### src/rtl/malu_pkg.sv
`default_nettype none
// ============================================================================
//  Module      : malu_pkg
//  Description : Shared types and constants for the multicycle ALU: operation
//                codes, FSM states and carryFlag bit positions.
//  Revision    : 1.0 - initial release
// ============================================================================
package malu_pkg;

  // Operation codes carried on the 4-bit operation bus; 1011-1111 are illegal.
  typedef enum logic [3:0] {
    OP_PASSB  = 4'b0000,
    OP_ADDSUB = 4'b0001,
    OP_MUL    = 4'b0010,
    OP_DIV    = 4'b0011,
    OP_AND    = 4'b0100,
    OP_OR     = 4'b0101,
    OP_NOR    = 4'b0110,
    OP_SRL    = 4'b0111,
    OP_SLL    = 4'b1000,
    OP_SRA    = 4'b1001,
    OP_LUI    = 4'b1010
  } op_e;

  // Sequencer states for the iterative multiply/divide.
  typedef enum logic [1:0] {
    IDLE = 2'd0,
    MUL  = 2'd1,
    DIV  = 2'd2,
    FIX  = 2'd3
  } state_e;

  // Bit positions inside carryFlag.
  localparam int FLG_V = 0;
  localparam int FLG_N = 1;
  localparam int FLG_Z = 2;
  localparam int FLG_C = 3;

endpackage
`default_nettype wire

### src/rtl/malu_if.sv
`default_nettype none
// ============================================================================
//  Module      : malu_if
//  Description : Request/result bundle between the EX-stage control and the
//                multicycle ALU. master drives requests, slave is the ALU.
//  Revision    : 1.0 - initial release
// ============================================================================
interface malu_if #(
  parameter int WIDTH = 32
);
  logic             start;
  logic [3:0]       operation;
  logic [1:0]       sign;
  logic [WIDTH-1:0] A;
  logic [WIDTH-1:0] B;
  logic [WIDTH-1:0] Y;
  logic [WIDTH-1:0] outHI;
  logic [WIDTH-1:0] outLO;
  logic [3:0]       carryFlag;
  logic             div0;
  logic             busy;
  logic             done;

  modport master (
    output start, operation, sign, A, B,
    input  Y, outHI, outLO, carryFlag, div0, busy, done
  );

  modport slave (
    input  start, operation, sign, A, B,
    output Y, outHI, outLO, carryFlag, div0, busy, done
  );
endinterface
`default_nettype wire

### src/rtl/malu_muldiv_core.sv
`default_nettype none
// ============================================================================
//  Module      : malu_muldiv_core
//  Description : Iterative shift-add multiplier and restoring divider working
//                on operand magnitudes, with sign fix-up of the results.
//                Option macro MALU_EARLY_OUT_EN: finish a multiply as soon as
//                the remaining multiplier magnitude reaches zero.
//  Revision    : 1.0 - initial release
// ============================================================================
module malu_muldiv_core
  import malu_pkg::*;
#(
  parameter int WIDTH = 32
) (
  input  logic             clk,
  input  logic             reset,
  input  logic             load,
  input  logic             loadDiv,
  input  logic             loadSigned,
  input  logic [WIDTH-1:0] opA,
  input  logic [WIDTH-1:0] opB,
  input  logic             step,
  output logic             lastIter,
  output logic [WIDTH-1:0] resHi,
  output logic [WIDTH-1:0] resLo
);

  localparam int CW = $clog2(WIDTH);

  logic [CW-1:0]      r_count;
  logic [2*WIDTH-1:0] r_acc;      // mul: product; div: remainder in low half
  logic [2*WIDTH-1:0] r_mcand;    // mul: shifted multiplicand; div: divisor
  logic [WIDTH-1:0]   r_mplr;     // mul: remaining multiplier; div: dividend/quotient
  logic               r_isDiv;
  logic               r_negLo;    // negate product (mul) or quotient (div)
  logic               r_negHi;    // negate remainder (div)

  logic [WIDTH-1:0]   w_magA;
  logic [WIDTH-1:0]   w_magB;
  logic [2*WIDTH-1:0] w_accNext;
  logic [2*WIDTH-1:0] w_mcandNext;
  logic [WIDTH-1:0]   w_mplrNext;
  logic [WIDTH:0]     w_remShift;
  logic [WIDTH:0]     w_trial;
  logic [2*WIDTH-1:0] w_prod;
  logic [WIDTH-1:0]   w_remRaw;
  logic [WIDTH-1:0]   w_rem;
  logic [WIDTH-1:0]   w_quot;

  // Signed operations iterate on magnitudes; the MIN magnitude is still exact unsigned.
  assign w_magA = (loadSigned && opA[WIDTH-1]) ? -opA : opA;
  assign w_magB = (loadSigned && opB[WIDTH-1]) ? -opB : opB;

  // One multiply or divide iteration computed from the current register contents.
  always_comb begin
    w_accNext   = r_acc;
    w_mcandNext = r_mcand;
    w_mplrNext  = r_mplr;
    w_remShift  = {r_acc[WIDTH-1:0], r_mplr[WIDTH-1]};
    w_trial     = w_remShift - {1'b0, r_mcand[WIDTH-1:0]};
    if (r_isDiv) begin
      // Trial subtraction borrows (bit WIDTH set) exactly when the divisor does not fit.
      w_accNext  = {{WIDTH{1'b0}}, (w_trial[WIDTH] ? w_remShift[WIDTH-1:0] : w_trial[WIDTH-1:0])};
      w_mplrNext = {r_mplr[WIDTH-2:0], ~w_trial[WIDTH]};
    end else begin
      if (r_mplr[0]) begin
        w_accNext = r_acc + r_mcand;
      end
      w_mcandNext = {r_mcand[2*WIDTH-2:0], 1'b0};
      w_mplrNext  = {1'b0, r_mplr[WIDTH-1:1]};
    end
  end

`ifdef MALU_EARLY_OUT_EN
  assign lastIter = (r_count == CW'(WIDTH - 1)) || (!r_isDiv && (w_mplrNext == '0));
`else
  assign lastIter = (r_count == CW'(WIDTH - 1));
`endif

  // Operand capture on acceptance, then one iteration per step.
  always_ff @(posedge clk or posedge reset) begin
    if (reset) begin
      r_count <= '0;
      r_acc   <= '0;
      r_mcand <= '0;
      r_mplr  <= '0;
      r_isDiv <= 1'b0;
      r_negLo <= 1'b0;
      r_negHi <= 1'b0;
    end else if (load) begin
      r_count <= '0;
      r_acc   <= '0;
      r_isDiv <= loadDiv;
      r_negLo <= loadSigned & (opA[WIDTH-1] ^ opB[WIDTH-1]);
      r_negHi <= loadSigned & loadDiv & opA[WIDTH-1];
      if (loadDiv) begin
        r_mcand <= {{WIDTH{1'b0}}, w_magB};
        r_mplr  <= w_magA;
      end else begin
        r_mcand <= {{WIDTH{1'b0}}, w_magA};
        r_mplr  <= w_magB;
      end
    end else if (step) begin
      r_count <= r_count + CW'(1);
      r_acc   <= w_accNext;
      r_mcand <= w_mcandNext;
      r_mplr  <= w_mplrNext;
    end
  end

  // Sign fix-up: quotient truncates toward zero, remainder follows the dividend.
  assign w_prod   = r_negLo ? -r_acc : r_acc;
  assign w_quot   = r_negLo ? -r_mplr : r_mplr;
  assign w_remRaw = r_acc[WIDTH-1:0];
  assign w_rem    = r_negHi ? -w_remRaw : w_remRaw;
  assign resHi    = r_isDiv ? w_rem  : w_prod[2*WIDTH-1:WIDTH];
  assign resLo    = r_isDiv ? w_quot : w_prod[WIDTH-1:0];

endmodule
`default_nettype wire

### src/rtl/multicycle_alu.sv
`default_nettype none
// ============================================================================
//  Module      : multicycle_alu
//  Description : Clocked EX-stage ALU. Single-cycle ops write Y/flags on the
//                accepting edge; mul/div run through malu_muldiv_core with a
//                start/busy/done handshake and report on HI/LO.
//                Option macro MALU_EARLY_OUT_EN (see malu_muldiv_core).
//  Revision    : 1.0 - initial release
// ============================================================================
module multicycle_alu
  import malu_pkg::*;
#(
  parameter int WIDTH = 32,
  parameter int SHW   = $clog2(WIDTH)
) (
  input  logic  clk,
  input  logic  reset,
  malu_if.slave bus
);

  state_e           r_state;
  state_e           w_stateNext;
  logic             w_accept;
  logic             w_coreLoad;
  logic             w_step;
  logic             w_lastIter;
  logic [WIDTH-1:0] w_coreHi;
  logic [WIDTH-1:0] w_coreLo;

  logic [WIDTH-1:0] r_y;
  logic [WIDTH-1:0] r_hi;
  logic [WIDTH-1:0] r_lo;
  logic [3:0]       r_flags;
  logic             r_div0;
  logic             r_done;

  logic [WIDTH:0]   w_sum;
  logic [WIDTH:0]   w_diff;
  logic [SHW-1:0]   w_shamt;
  logic [WIDTH-1:0] w_yNew;
  logic             w_writeY;
  logic             w_cNew;
  logic             w_vNew;
  logic [3:0]       w_flagsNew;
  logic             w_bZero;

  assign w_bZero = (bus.B == '0);

  malu_muldiv_core #(.WIDTH(WIDTH)) u_core (
    .clk        (clk),
    .reset      (reset),
    .load       (w_coreLoad),
    .loadDiv    (bus.operation == OP_DIV),
    .loadSigned (bus.sign[0]),
    .opA        (bus.A),
    .opB        (bus.B),
    .step       (w_step),
    .lastIter   (w_lastIter),
    .resHi      (w_coreHi),
    .resLo      (w_coreLo)
  );

  // Sequencer state register.
  always_ff @(posedge clk or posedge reset) begin
    if (reset) r_state <= IDLE;
    else       r_state <= w_stateNext;
  end

  // Next state plus accept/load/step strobes; start is only looked at in IDLE.
  always_comb begin
    w_stateNext = r_state;
    w_accept    = 1'b0;
    w_coreLoad  = 1'b0;
    w_step      = 1'b0;
    case (r_state)
      IDLE: begin
        if (bus.start) begin
          w_accept = 1'b1;
          if (bus.operation == OP_MUL) begin
            w_coreLoad  = 1'b1;
            w_stateNext = MUL;
          end else if (bus.operation == OP_DIV && !w_bZero) begin
            w_coreLoad  = 1'b1;
            w_stateNext = DIV;
          end
        end
      end
      MUL, DIV: begin
        w_step = 1'b1;
        if (w_lastIter) w_stateNext = FIX;
      end
      FIX:     w_stateNext = IDLE;
      default: w_stateNext = IDLE;
    endcase
  end

  // Single-cycle datapath; add/sub derive carry/borrow and overflow for both sign modes.
  assign w_sum   = {1'b0, bus.A} + {1'b0, bus.B};
  assign w_diff  = {1'b0, bus.A} - {1'b0, bus.B};
  assign w_shamt = bus.A[SHW-1:0];

  always_comb begin
    w_yNew   = '0;
    w_writeY = 1'b1;
    w_cNew   = 1'b0;
    w_vNew   = 1'b0;
    case (bus.operation)
      OP_PASSB: w_yNew = bus.B;
      OP_ADDSUB: begin
        if (bus.sign[1]) begin
          w_yNew = w_diff[WIDTH-1:0];
          w_cNew = w_diff[WIDTH];
          w_vNew = (bus.A[WIDTH-1] != bus.B[WIDTH-1]) && (w_diff[WIDTH-1] != bus.A[WIDTH-1]);
        end else begin
          w_yNew = w_sum[WIDTH-1:0];
          w_cNew = w_sum[WIDTH];
          w_vNew = (bus.A[WIDTH-1] == bus.B[WIDTH-1]) && (w_sum[WIDTH-1] != bus.A[WIDTH-1]);
        end
      end
      OP_AND:  w_yNew = bus.A & bus.B;
      OP_OR:   w_yNew = bus.A | bus.B;
      OP_NOR:  w_yNew = ~(bus.A | bus.B);
      OP_SRL:  w_yNew = bus.B >> w_shamt;
      OP_SLL:  w_yNew = bus.B << w_shamt;
      OP_SRA:  w_yNew = $unsigned($signed(bus.B) >>> w_shamt);
      OP_LUI:  w_yNew = {bus.A[WIDTH/2-1:0], {(WIDTH/2){1'b0}}};
      default: w_writeY = 1'b0;   // mul, div and illegal codes leave Y alone
    endcase
    w_flagsNew        = '0;
    w_flagsNew[FLG_V] = w_vNew;
    w_flagsNew[FLG_N] = w_yNew[WIDTH-1];
    w_flagsNew[FLG_Z] = (w_yNew == '0);
    w_flagsNew[FLG_C] = w_cNew;
  end

  // Output registers: single-cycle results on acceptance, HI/LO when the core finishes.
  always_ff @(posedge clk or posedge reset) begin
    if (reset) begin
      r_y     <= '0;
      r_hi    <= '0;
      r_lo    <= '0;
      r_flags <= '0;
      r_div0  <= 1'b0;
      r_done  <= 1'b0;
    end else begin
      r_done <= 1'b0;
      if (w_accept) begin
        if (bus.operation == OP_DIV) begin
          if (w_bZero) begin
            r_div0 <= 1'b1;
            r_hi   <= bus.A;
            r_lo   <= '1;
            r_done <= 1'b1;
          end else begin
            r_div0 <= 1'b0;
          end
        end else if (bus.operation != OP_MUL) begin
          r_done <= 1'b1;
          if (w_writeY) begin
            r_y     <= w_yNew;
            r_flags <= w_flagsNew;
          end
        end
      end
      if (r_state == FIX) begin
        r_hi   <= w_coreHi;
        r_lo   <= w_coreLo;
        r_done <= 1'b1;
      end
    end
  end

  assign bus.Y         = r_y;
  assign bus.outHI     = r_hi;
  assign bus.outLO     = r_lo;
  assign bus.carryFlag = r_flags;
  assign bus.div0      = r_div0;
  assign bus.done      = r_done;
  assign bus.busy      = (r_state != IDLE);

endmodule
`default_nettype wire

### src/flat_wrapper.sv
// flat-port wrapper written by rule: the top's interface ports become plain ports
module multicycle_alu_flat import malu_pkg::*;
#(
  parameter int WIDTH = 32,
  parameter int SHW   = $clog2(WIDTH)
)
  (clk, reset, bus_start, bus_operation, bus_sign, bus_A, bus_B, bus_Y, bus_outHI, bus_outLO, bus_carryFlag, bus_div0, bus_busy, bus_done);
  malu_if #(.WIDTH(WIDTH)) bus_i ();
  input  logic clk;
  input  logic reset;
  input wire logic [$bits(bus_i.start)-1:0] bus_start;
  input wire logic [$bits(bus_i.operation)-1:0] bus_operation;
  input wire logic [$bits(bus_i.sign)-1:0] bus_sign;
  input wire logic [$bits(bus_i.A)-1:0] bus_A;
  input wire logic [$bits(bus_i.B)-1:0] bus_B;
  output wire logic [$bits(bus_i.Y)-1:0] bus_Y;
  output wire logic [$bits(bus_i.outHI)-1:0] bus_outHI;
  output wire logic [$bits(bus_i.outLO)-1:0] bus_outLO;
  output wire logic [$bits(bus_i.carryFlag)-1:0] bus_carryFlag;
  output wire logic [$bits(bus_i.div0)-1:0] bus_div0;
  output wire logic [$bits(bus_i.busy)-1:0] bus_busy;
  output wire logic [$bits(bus_i.done)-1:0] bus_done;
  assign bus_i.start = bus_start;
  assign bus_i.operation = bus_operation;
  assign bus_i.sign = bus_sign;
  assign bus_i.A = bus_A;
  assign bus_i.B = bus_B;
  assign bus_Y = bus_i.Y;
  assign bus_outHI = bus_i.outHI;
  assign bus_outLO = bus_i.outLO;
  assign bus_carryFlag = bus_i.carryFlag;
  assign bus_div0 = bus_i.div0;
  assign bus_busy = bus_i.busy;
  assign bus_done = bus_i.done;
  multicycle_alu #(.WIDTH(WIDTH), .SHW(SHW)) u_core (.clk(clk), .reset(reset), .bus(bus_i));
endmodule
### config.mk
export PLATFORM = asap7
export DESIGN_NAME = multicycle_alu_flat
export DESIGN_NICKNAME = d
export VERILOG_FILES = /design/src/rtl/malu_pkg.sv /design/src/rtl/malu_if.sv /design/src/rtl/malu_muldiv_core.sv /design/src/rtl/multicycle_alu.sv /design/src/flat_wrapper.sv
export SDC_FILE = /design/constraint.sdc
export NUM_CORES = 2
export LEC_CHECK = 0
export ABC_AREA = 1
export BUFFER_PORTS_ARGS = -buffer_cell BUFx4_ASAP7_75t_R
export CORE_UTILIZATION = 40
export CORNER = BC
export DETAILED_ROUTE_END_ITERATION = 6
export GPL_ROUTABILITY_DRIVEN = 1
export HOLD_SLACK_MARGIN = 10.0
export PLACE_DENSITY = 0.67
export SLEW_MARGIN = 40
export SYNTH_ARGS = -nofsm -noshare
export SYNTH_HDL_FRONTEND = slang
export SYNTH_HIERARCHICAL = 1
export SYNTH_MINIMUM_KEEP_SIZE = 0
export SYNTH_SLANG_ARGS = --single-unit
### constraint.sdc
# times in ps, capacitances in fF
create_clock -name clk -period 480 [get_ports clk]
set_input_delay 48 -clock clk [delete_from_list [all_inputs] [get_ports clk]]
set_output_delay 48 -clock clk [all_outputs]
set_load 5 [all_outputs]
# Word level (Yosys, flattened, before mapping)
# Index checks and enable logic that the tools add are counted.
# word_totals
regBits,272
inputBits,73
out_inout_bits,103
word_cells,137
# classes
add_sub_neg,10
eq_ne,23
n_shift,3
mux,54
bitwise_logic,9
n_reduce_logical,24
# ops
cell,count
$mux 32,21
$mux 64,8
$pmux 32 s9,1
$neg 32->32,4
$add 64x64->64,1
$logic_not 32->1,2
$neg 64->64,1
$add 32x32->33,1
$sub 32x32->33,1
$sub 33x32->33,1
$and 32x32->32,1
$not 32->32,1
$or 32x32->32,1
$shl 32x5->32,1
$shr 32x5->32,1
$sshr 32x5->32,1
$mux 1,17
$eq 4x3->1 const B,4
$eq 4x4->1 const B,3
$mux 5,2
$reduce_bool 2->1,5
$reduce_or 9->1,1
$eq 4x2->1 const B,2
$mux 2,4
other kinds (23),38

# Logic depth before layout (Yosys ltp)
# logic_depth
ltp_word,9
ltp_mapped,20

# Hierarchy
# The synthesis kept the hierarchy.
# by_module_without_submodules
mod,instances,cells_each,area_per_inst_um2,seq_area_each_um2
malu_muldiv_core,1,3341,373.481,63.685
multicycle_alu,1,2474,263.534,39.045

# Worst setup path before layout
# No wires, ideal clock.
# synth_path
path_type,input to register
start,in bus_B[1]
end,reg u_core.u_core.r_acc[10]
setup_time_ps,6.5
arrival_ps,346.4
required_ps,473.5
setup_slack_ps,127.1
path_stages,17
n_path_buf,4
cell_sequence,BUFx3 -> INVx1 -> AND4x1 -> AND5x1 -> AND4x1 -> INVx1 -> OA21x2 -> BUFx2 -> NOR2x1 -> AO21x1 -> BUFx2 -> NOR2x1 -> INVx2 -> BUFx2 -> AOI21x1 -> OAI21x1 -> OAI21x1
# synth_via
elab_chain_cells,9
# synth_rtl
element,line_no,text
"start, declared",flat_wrapper.sv:15,input wire logic [$bits(bus_i.B)-1:0] bus_B;
$logic_not 32->1 (*),multicycle_alu.sv:47,assign w_bZero = (bus.B == '0);
$logic_not 1->1 (*),multicycle_alu.sv:82,end else if (bus.operation == OP_DIV && !w_bZero) begin
$logic_and 1x1->1 (*),multicycle_alu.sv:82,
$mux 1 (*),multicycle_alu.sv:82,
$mux 1 (*),multicycle_alu.sv:79,if (bus.operation == OP_MUL) begin
$mux 1 (*),multicycle_alu.sv:77,if (bus.start) begin
$mux 1 (*),multicycle_alu.sv:75,case (r_state)
named net u_core.w_coreLoad,multicycle_alu.sv:24,logic w_coreLoad;
$reduce_bool 3->1 (no line) / $reduce_bool 2->1 (equally long branches),-,
$reduce_and 2->1 (no line),-,
"end signal, assigned",malu_muldiv_core.sv:105,r_acc <= w_accNext;
"end, declared",malu_muldiv_core.sv:31,logic [2*WIDTH-1:0] r_acc;
# Mark *: on every way through the listed nets, which the timed path passes. The rest lies on a longest branch.
# A chain may end at the register's enable or synchronous reset.

# Worst setup path after layout
# layout_path
start,in bus_B[31]
end,reg u_core.u_core.r_mcand[16]
# layout_via
elab_chain_cells,9
# layout_rtl
element,line_no,text
$logic_not 32->1 (*),multicycle_alu.sv:47,
$logic_not 1->1 (*),multicycle_alu.sv:82,
$logic_and 1x1->1 (*),multicycle_alu.sv:82,
$mux 1 (*),multicycle_alu.sv:82,
$mux 1 (*),multicycle_alu.sv:79,
$mux 1 (*),multicycle_alu.sv:77,
$mux 1 (*),multicycle_alu.sv:75,
named net u_core.w_coreLoad,multicycle_alu.sv:24,
$ne 2x2->1 (no line) / $reduce_bool 2->1 (equally long branches),-,
$reduce_and 2->1 (no line),-,
"end signal, assigned",malu_muldiv_core.sv:97,"r_mcand <= {{WIDTH{1'b0}}, w_magB};"
"end signal, assigned",malu_muldiv_core.sv:100,"r_mcand <= {{WIDTH{1'b0}}, w_magA};"
"end signal, assigned",malu_muldiv_core.sv:106,r_mcand <= w_mcandNext;
"end, declared",malu_muldiv_core.sv:32,logic [2*WIDTH-1:0] r_mcand;
# Marks and branches as above.

==> impl_results.md <==
* Total power at slightly below 0.01 W
* Max-slew headroom at 0.375
* Crit Path Category: in2reg
* Drt total wl at ~21 mm
* Diodes inserted at 0
* CP max-delay cell: INVx1
* CTS Buf Count at 17
* Max Cap Viol at 0
* Initial DRC Count at between 1,000 and 1,500
* Setup_tns at 0 ps
* Pwr dens at around 15,000 nW/um^2
* Layout Nets at between 6,000 and 7,000
* Mapped Area at between 600 and 700 um^2
* Worst-Skew Late Latency at ~73 ps
* Worst Hold Class: in2async
* Fin. max-slew vios at 0
* Vias per inst at approximately 8.4
* RSZ-0062 raised after global routing: no
* Setup violators final at 0
* Post-route ant nets at 0
* Post-layout util at 0.418
* Actual slew at the worst max-slew pin at ~200 ps
* Routed vias at ~54,000
* Clock Root Buffer: BUFx8
* Critical Path, Cell by Cell: BUFx4, INVx1, AND4x1, AND5x1, AND4x1, INVx1, OA21x2, NOR2x1, INVx1, NAND2x2, INVx1, OA21x2, OA21x2, AOI22x1
* Avg WL per Cell at 3.26 um
* Critical Path Fanout Max at 19
* Critical path startpoint category: primary input
* I/O Pins at approximately 180
* Post-synth top flop: DFFASRHQNx1
* Fin crit share at 0.834
* Minimum clock period at roughly 400 ps
* DP HPWL at approximately 17 mm
* Buffer depth of the longest clock path at 3
* F_max at around 2500 MHz
* Cts hold-fix bufs at 3
* Initial Util at 0.403
* Synth cell types at between 50 and 60
* Post-cts resize count at 0
* Largest net degree at the start of global routing at 89
* Most common cell after layout, fill and taps aside: INVx1
* Clock Pin Slew Worst Setup and Hold Paths at around 14 ps
* DIE AREA at 1760 um^2
* Final Hold Viols at 0
* Ys async rst share at 1.00
* Synth warn at 34
* Layout cell share with drive strength beyond 1 at 0.219
* Worst-case clock skew at about 7.6 ps
* First-pass GRT wire length at roughly 29 mm
* Most frequent cells in the layout: INVx1 (733), NAND2x1 (728), NOR2x1 (679)
* P&R area growth vs syn at 3.68%
* Most frequent CP cell: INVx1
* Cell row count at around 150
* Vias in the first global route at 46,037
* Syn Area/Cell at between 0.1 and 0.15 um^2
* Grt ovf at 0
* Peak VDD IR at around 8200 uV
* Pleak at 392 nW
* Sequential area share after synthesis at 0.161
* Routability Congestion at ~0.66
* CP max stage delay at ~60 ps
* Cells after Synth at about 5,800
* GR Util All Layers at 0.138
* Clock Sinks at around 270
* Number of port buffers at between 150 and 200
* Critical Path AT at about 450 ps
* Die H at roughly 42 um
* Remaining DRCs at 0
* Placeable Area at ~1600 um^2
* H-tree Lvls at 1
* Crit end category: register
* Outcome: finished, final reports clean
* Setup Buffers After CTS at 0
* CP required at roughly 530 ps
* Number of synthesized register bits at ~270
* 1st-pass router iterations at 4
* Die span in x at 41.9 um
* TritonCTS clock tree: built
[flip-flops by register name, summed over array words and instances, names as in the netlist]
register	cells
u_core/u_core/r_negHi	1
u_core/bus.Y	31
u_core/bus.div0	1
u_core/u_core/r_mplr	32
u_core/u_core/r_isDiv	1
u_core/bus.done	1
u_core/r_state	2
u_core/u_core/r_count	5
u_core/u_core/r_acc	64
u_core/u_core/r_negLo	1
u_core/bus.outHI	32
u_core/bus.outLO	32
u_core/bus.carryFlag	4
u_core/u_core/r_mcand	64
[per-stage QoR]
stage | worst slack (ps) | instances | cell area, um^2 | hold WS, ps
after floorplan | 116 | 6084 | 649 | 45.0
after global placement | 36.1 | 6363 | 654 | 45.6
after detailed placement | 32.3 | 6363 | 654 | 45.7
after CTS | 104 | 6394 | 660 | 15.0
after global routing | 83.1 | 6394 | 660 | 17.4
final | 79.5 | 6394 | 660 | 17.0
[cells by family (layout without fill, tap and decap cells)]
family / Yosys count / count (layout) / synth area share
xor+xnor: 290 / 290 / 0.0731
flops: 271 / 271 / 0.161
fa+ha+maj: 32 / 32 / 0.00705
buf+inv: 1126 / 1068 / 0.104
other cells: 2 / 271 / 0.000137
compound gates: 1995 / 1995 / 0.347
simple gates: 2099 / 2099 / 0.307
[routing by layer]
metal | vias to the layer above | routed length, um | track usage
M1 | 19168 | - | -
M2 | 29546 | 6590 | 0.292
M3 | 4484 | 10400 | 0.289
M4 | 522 | 2950 | 0.0505
M5 | 12 | 931 | 0.0361
M6 | 2 | 23 | 0.00116
M7 | - | 0 | 0
[report_power, final]
| part | total, W | internal, W | switching [W] |
|---|---|---|---|
| combinational | 0.00747 | 0.00294 | 0.00452 |
| sequential | 0.00168 | 0.00120 | 0.000478 |
| clock | 0.000687 | 0.000350 | 0.000337 |
[cells in the mapped netlist, drive strengths merged, types with 4 or more instances]
cell type / count / area, um^2
MAJ: 28 / 3.67
BUF: 333 / 30.4
AO21: 481 / 42.1
AND4: 46 / 4.69
AND5: 14 / 1.63
AOI21: 533 / 62.2
OAI21: 561 / 65.4
OA211: 11 / 1.28
NAND2: 766 / 69.2
AO32: 52 / 6.07
AOI22: 23 / 3.35
XOR2: 200 / 32.1
DFFASRHQN: 271 / 103
AND3: 94 / 8.22
NOR3: 31 / 4.97
XNOR2: 90 / 14.4
AOI211: 10 / 1.75
OR5: 7 / 0.816
OA22: 52 / 7.58
NOR2: 704 / 62.9
AND2: 326 / 28.8
INV: 793 / 35.7
AO221: 31 / 4.52
OR2: 24 / 2.10
AOI221: 7 / 1.43
FA: 4 / 0.816
OA21: 189 / 19.3
OAI22: 20 / 2.92
OR4: 16 / 1.65
AO22: 24 / 3.15
OR3: 12 / 1.05
NAND3: 59 / 9.72
[path summary, 6_finish.rpt]
check | from | end | slack [ps] | depth (start not counted)
max | bus_B[31] | u_core/u_core/r_mcand[16] | 79 | 14
min | reset | u_core/u_core/r_mcand[54] | 17 | 3
max reg2reg | u_core/u_core/r_acc[0] | u_core/bus.outHI[8] | 96 | 13
min reg2reg | u_core/u_core/r_acc[15] | u_core/u_core/r_acc[15] | 47 | 1
max in group asynchronous | reset | u_core/u_core/r_mcand[5] | 333 | 4
min in group clk | bus_A[30] | u_core/bus.outHI[30] | 19 | 3
[worst max-delay path: cells and delay by family]
kind            cells  cell delay [ps]
buf+inv             5              149
simple gates        5              145
compound gates      4               85
[final cells by class]
| cell class | instances | area, um^2 |
|---|---|---|
| repair buffers | 247 | 24.6 |
| tie cells | 271 | 11.9 |
| fillers | 8259 | 921 |
| clock inverters | 5 | 0.510 |
| well taps | 368 | 10.7 |
| clock buffers | 23 | 5.92 |
| multi-input cells | 4416 | 468 |
| flip-flops and latches | 271 | 103 |
| inverters | 793 | 35.8 |
Note: power is estimated with default switching activity, not from simulation.
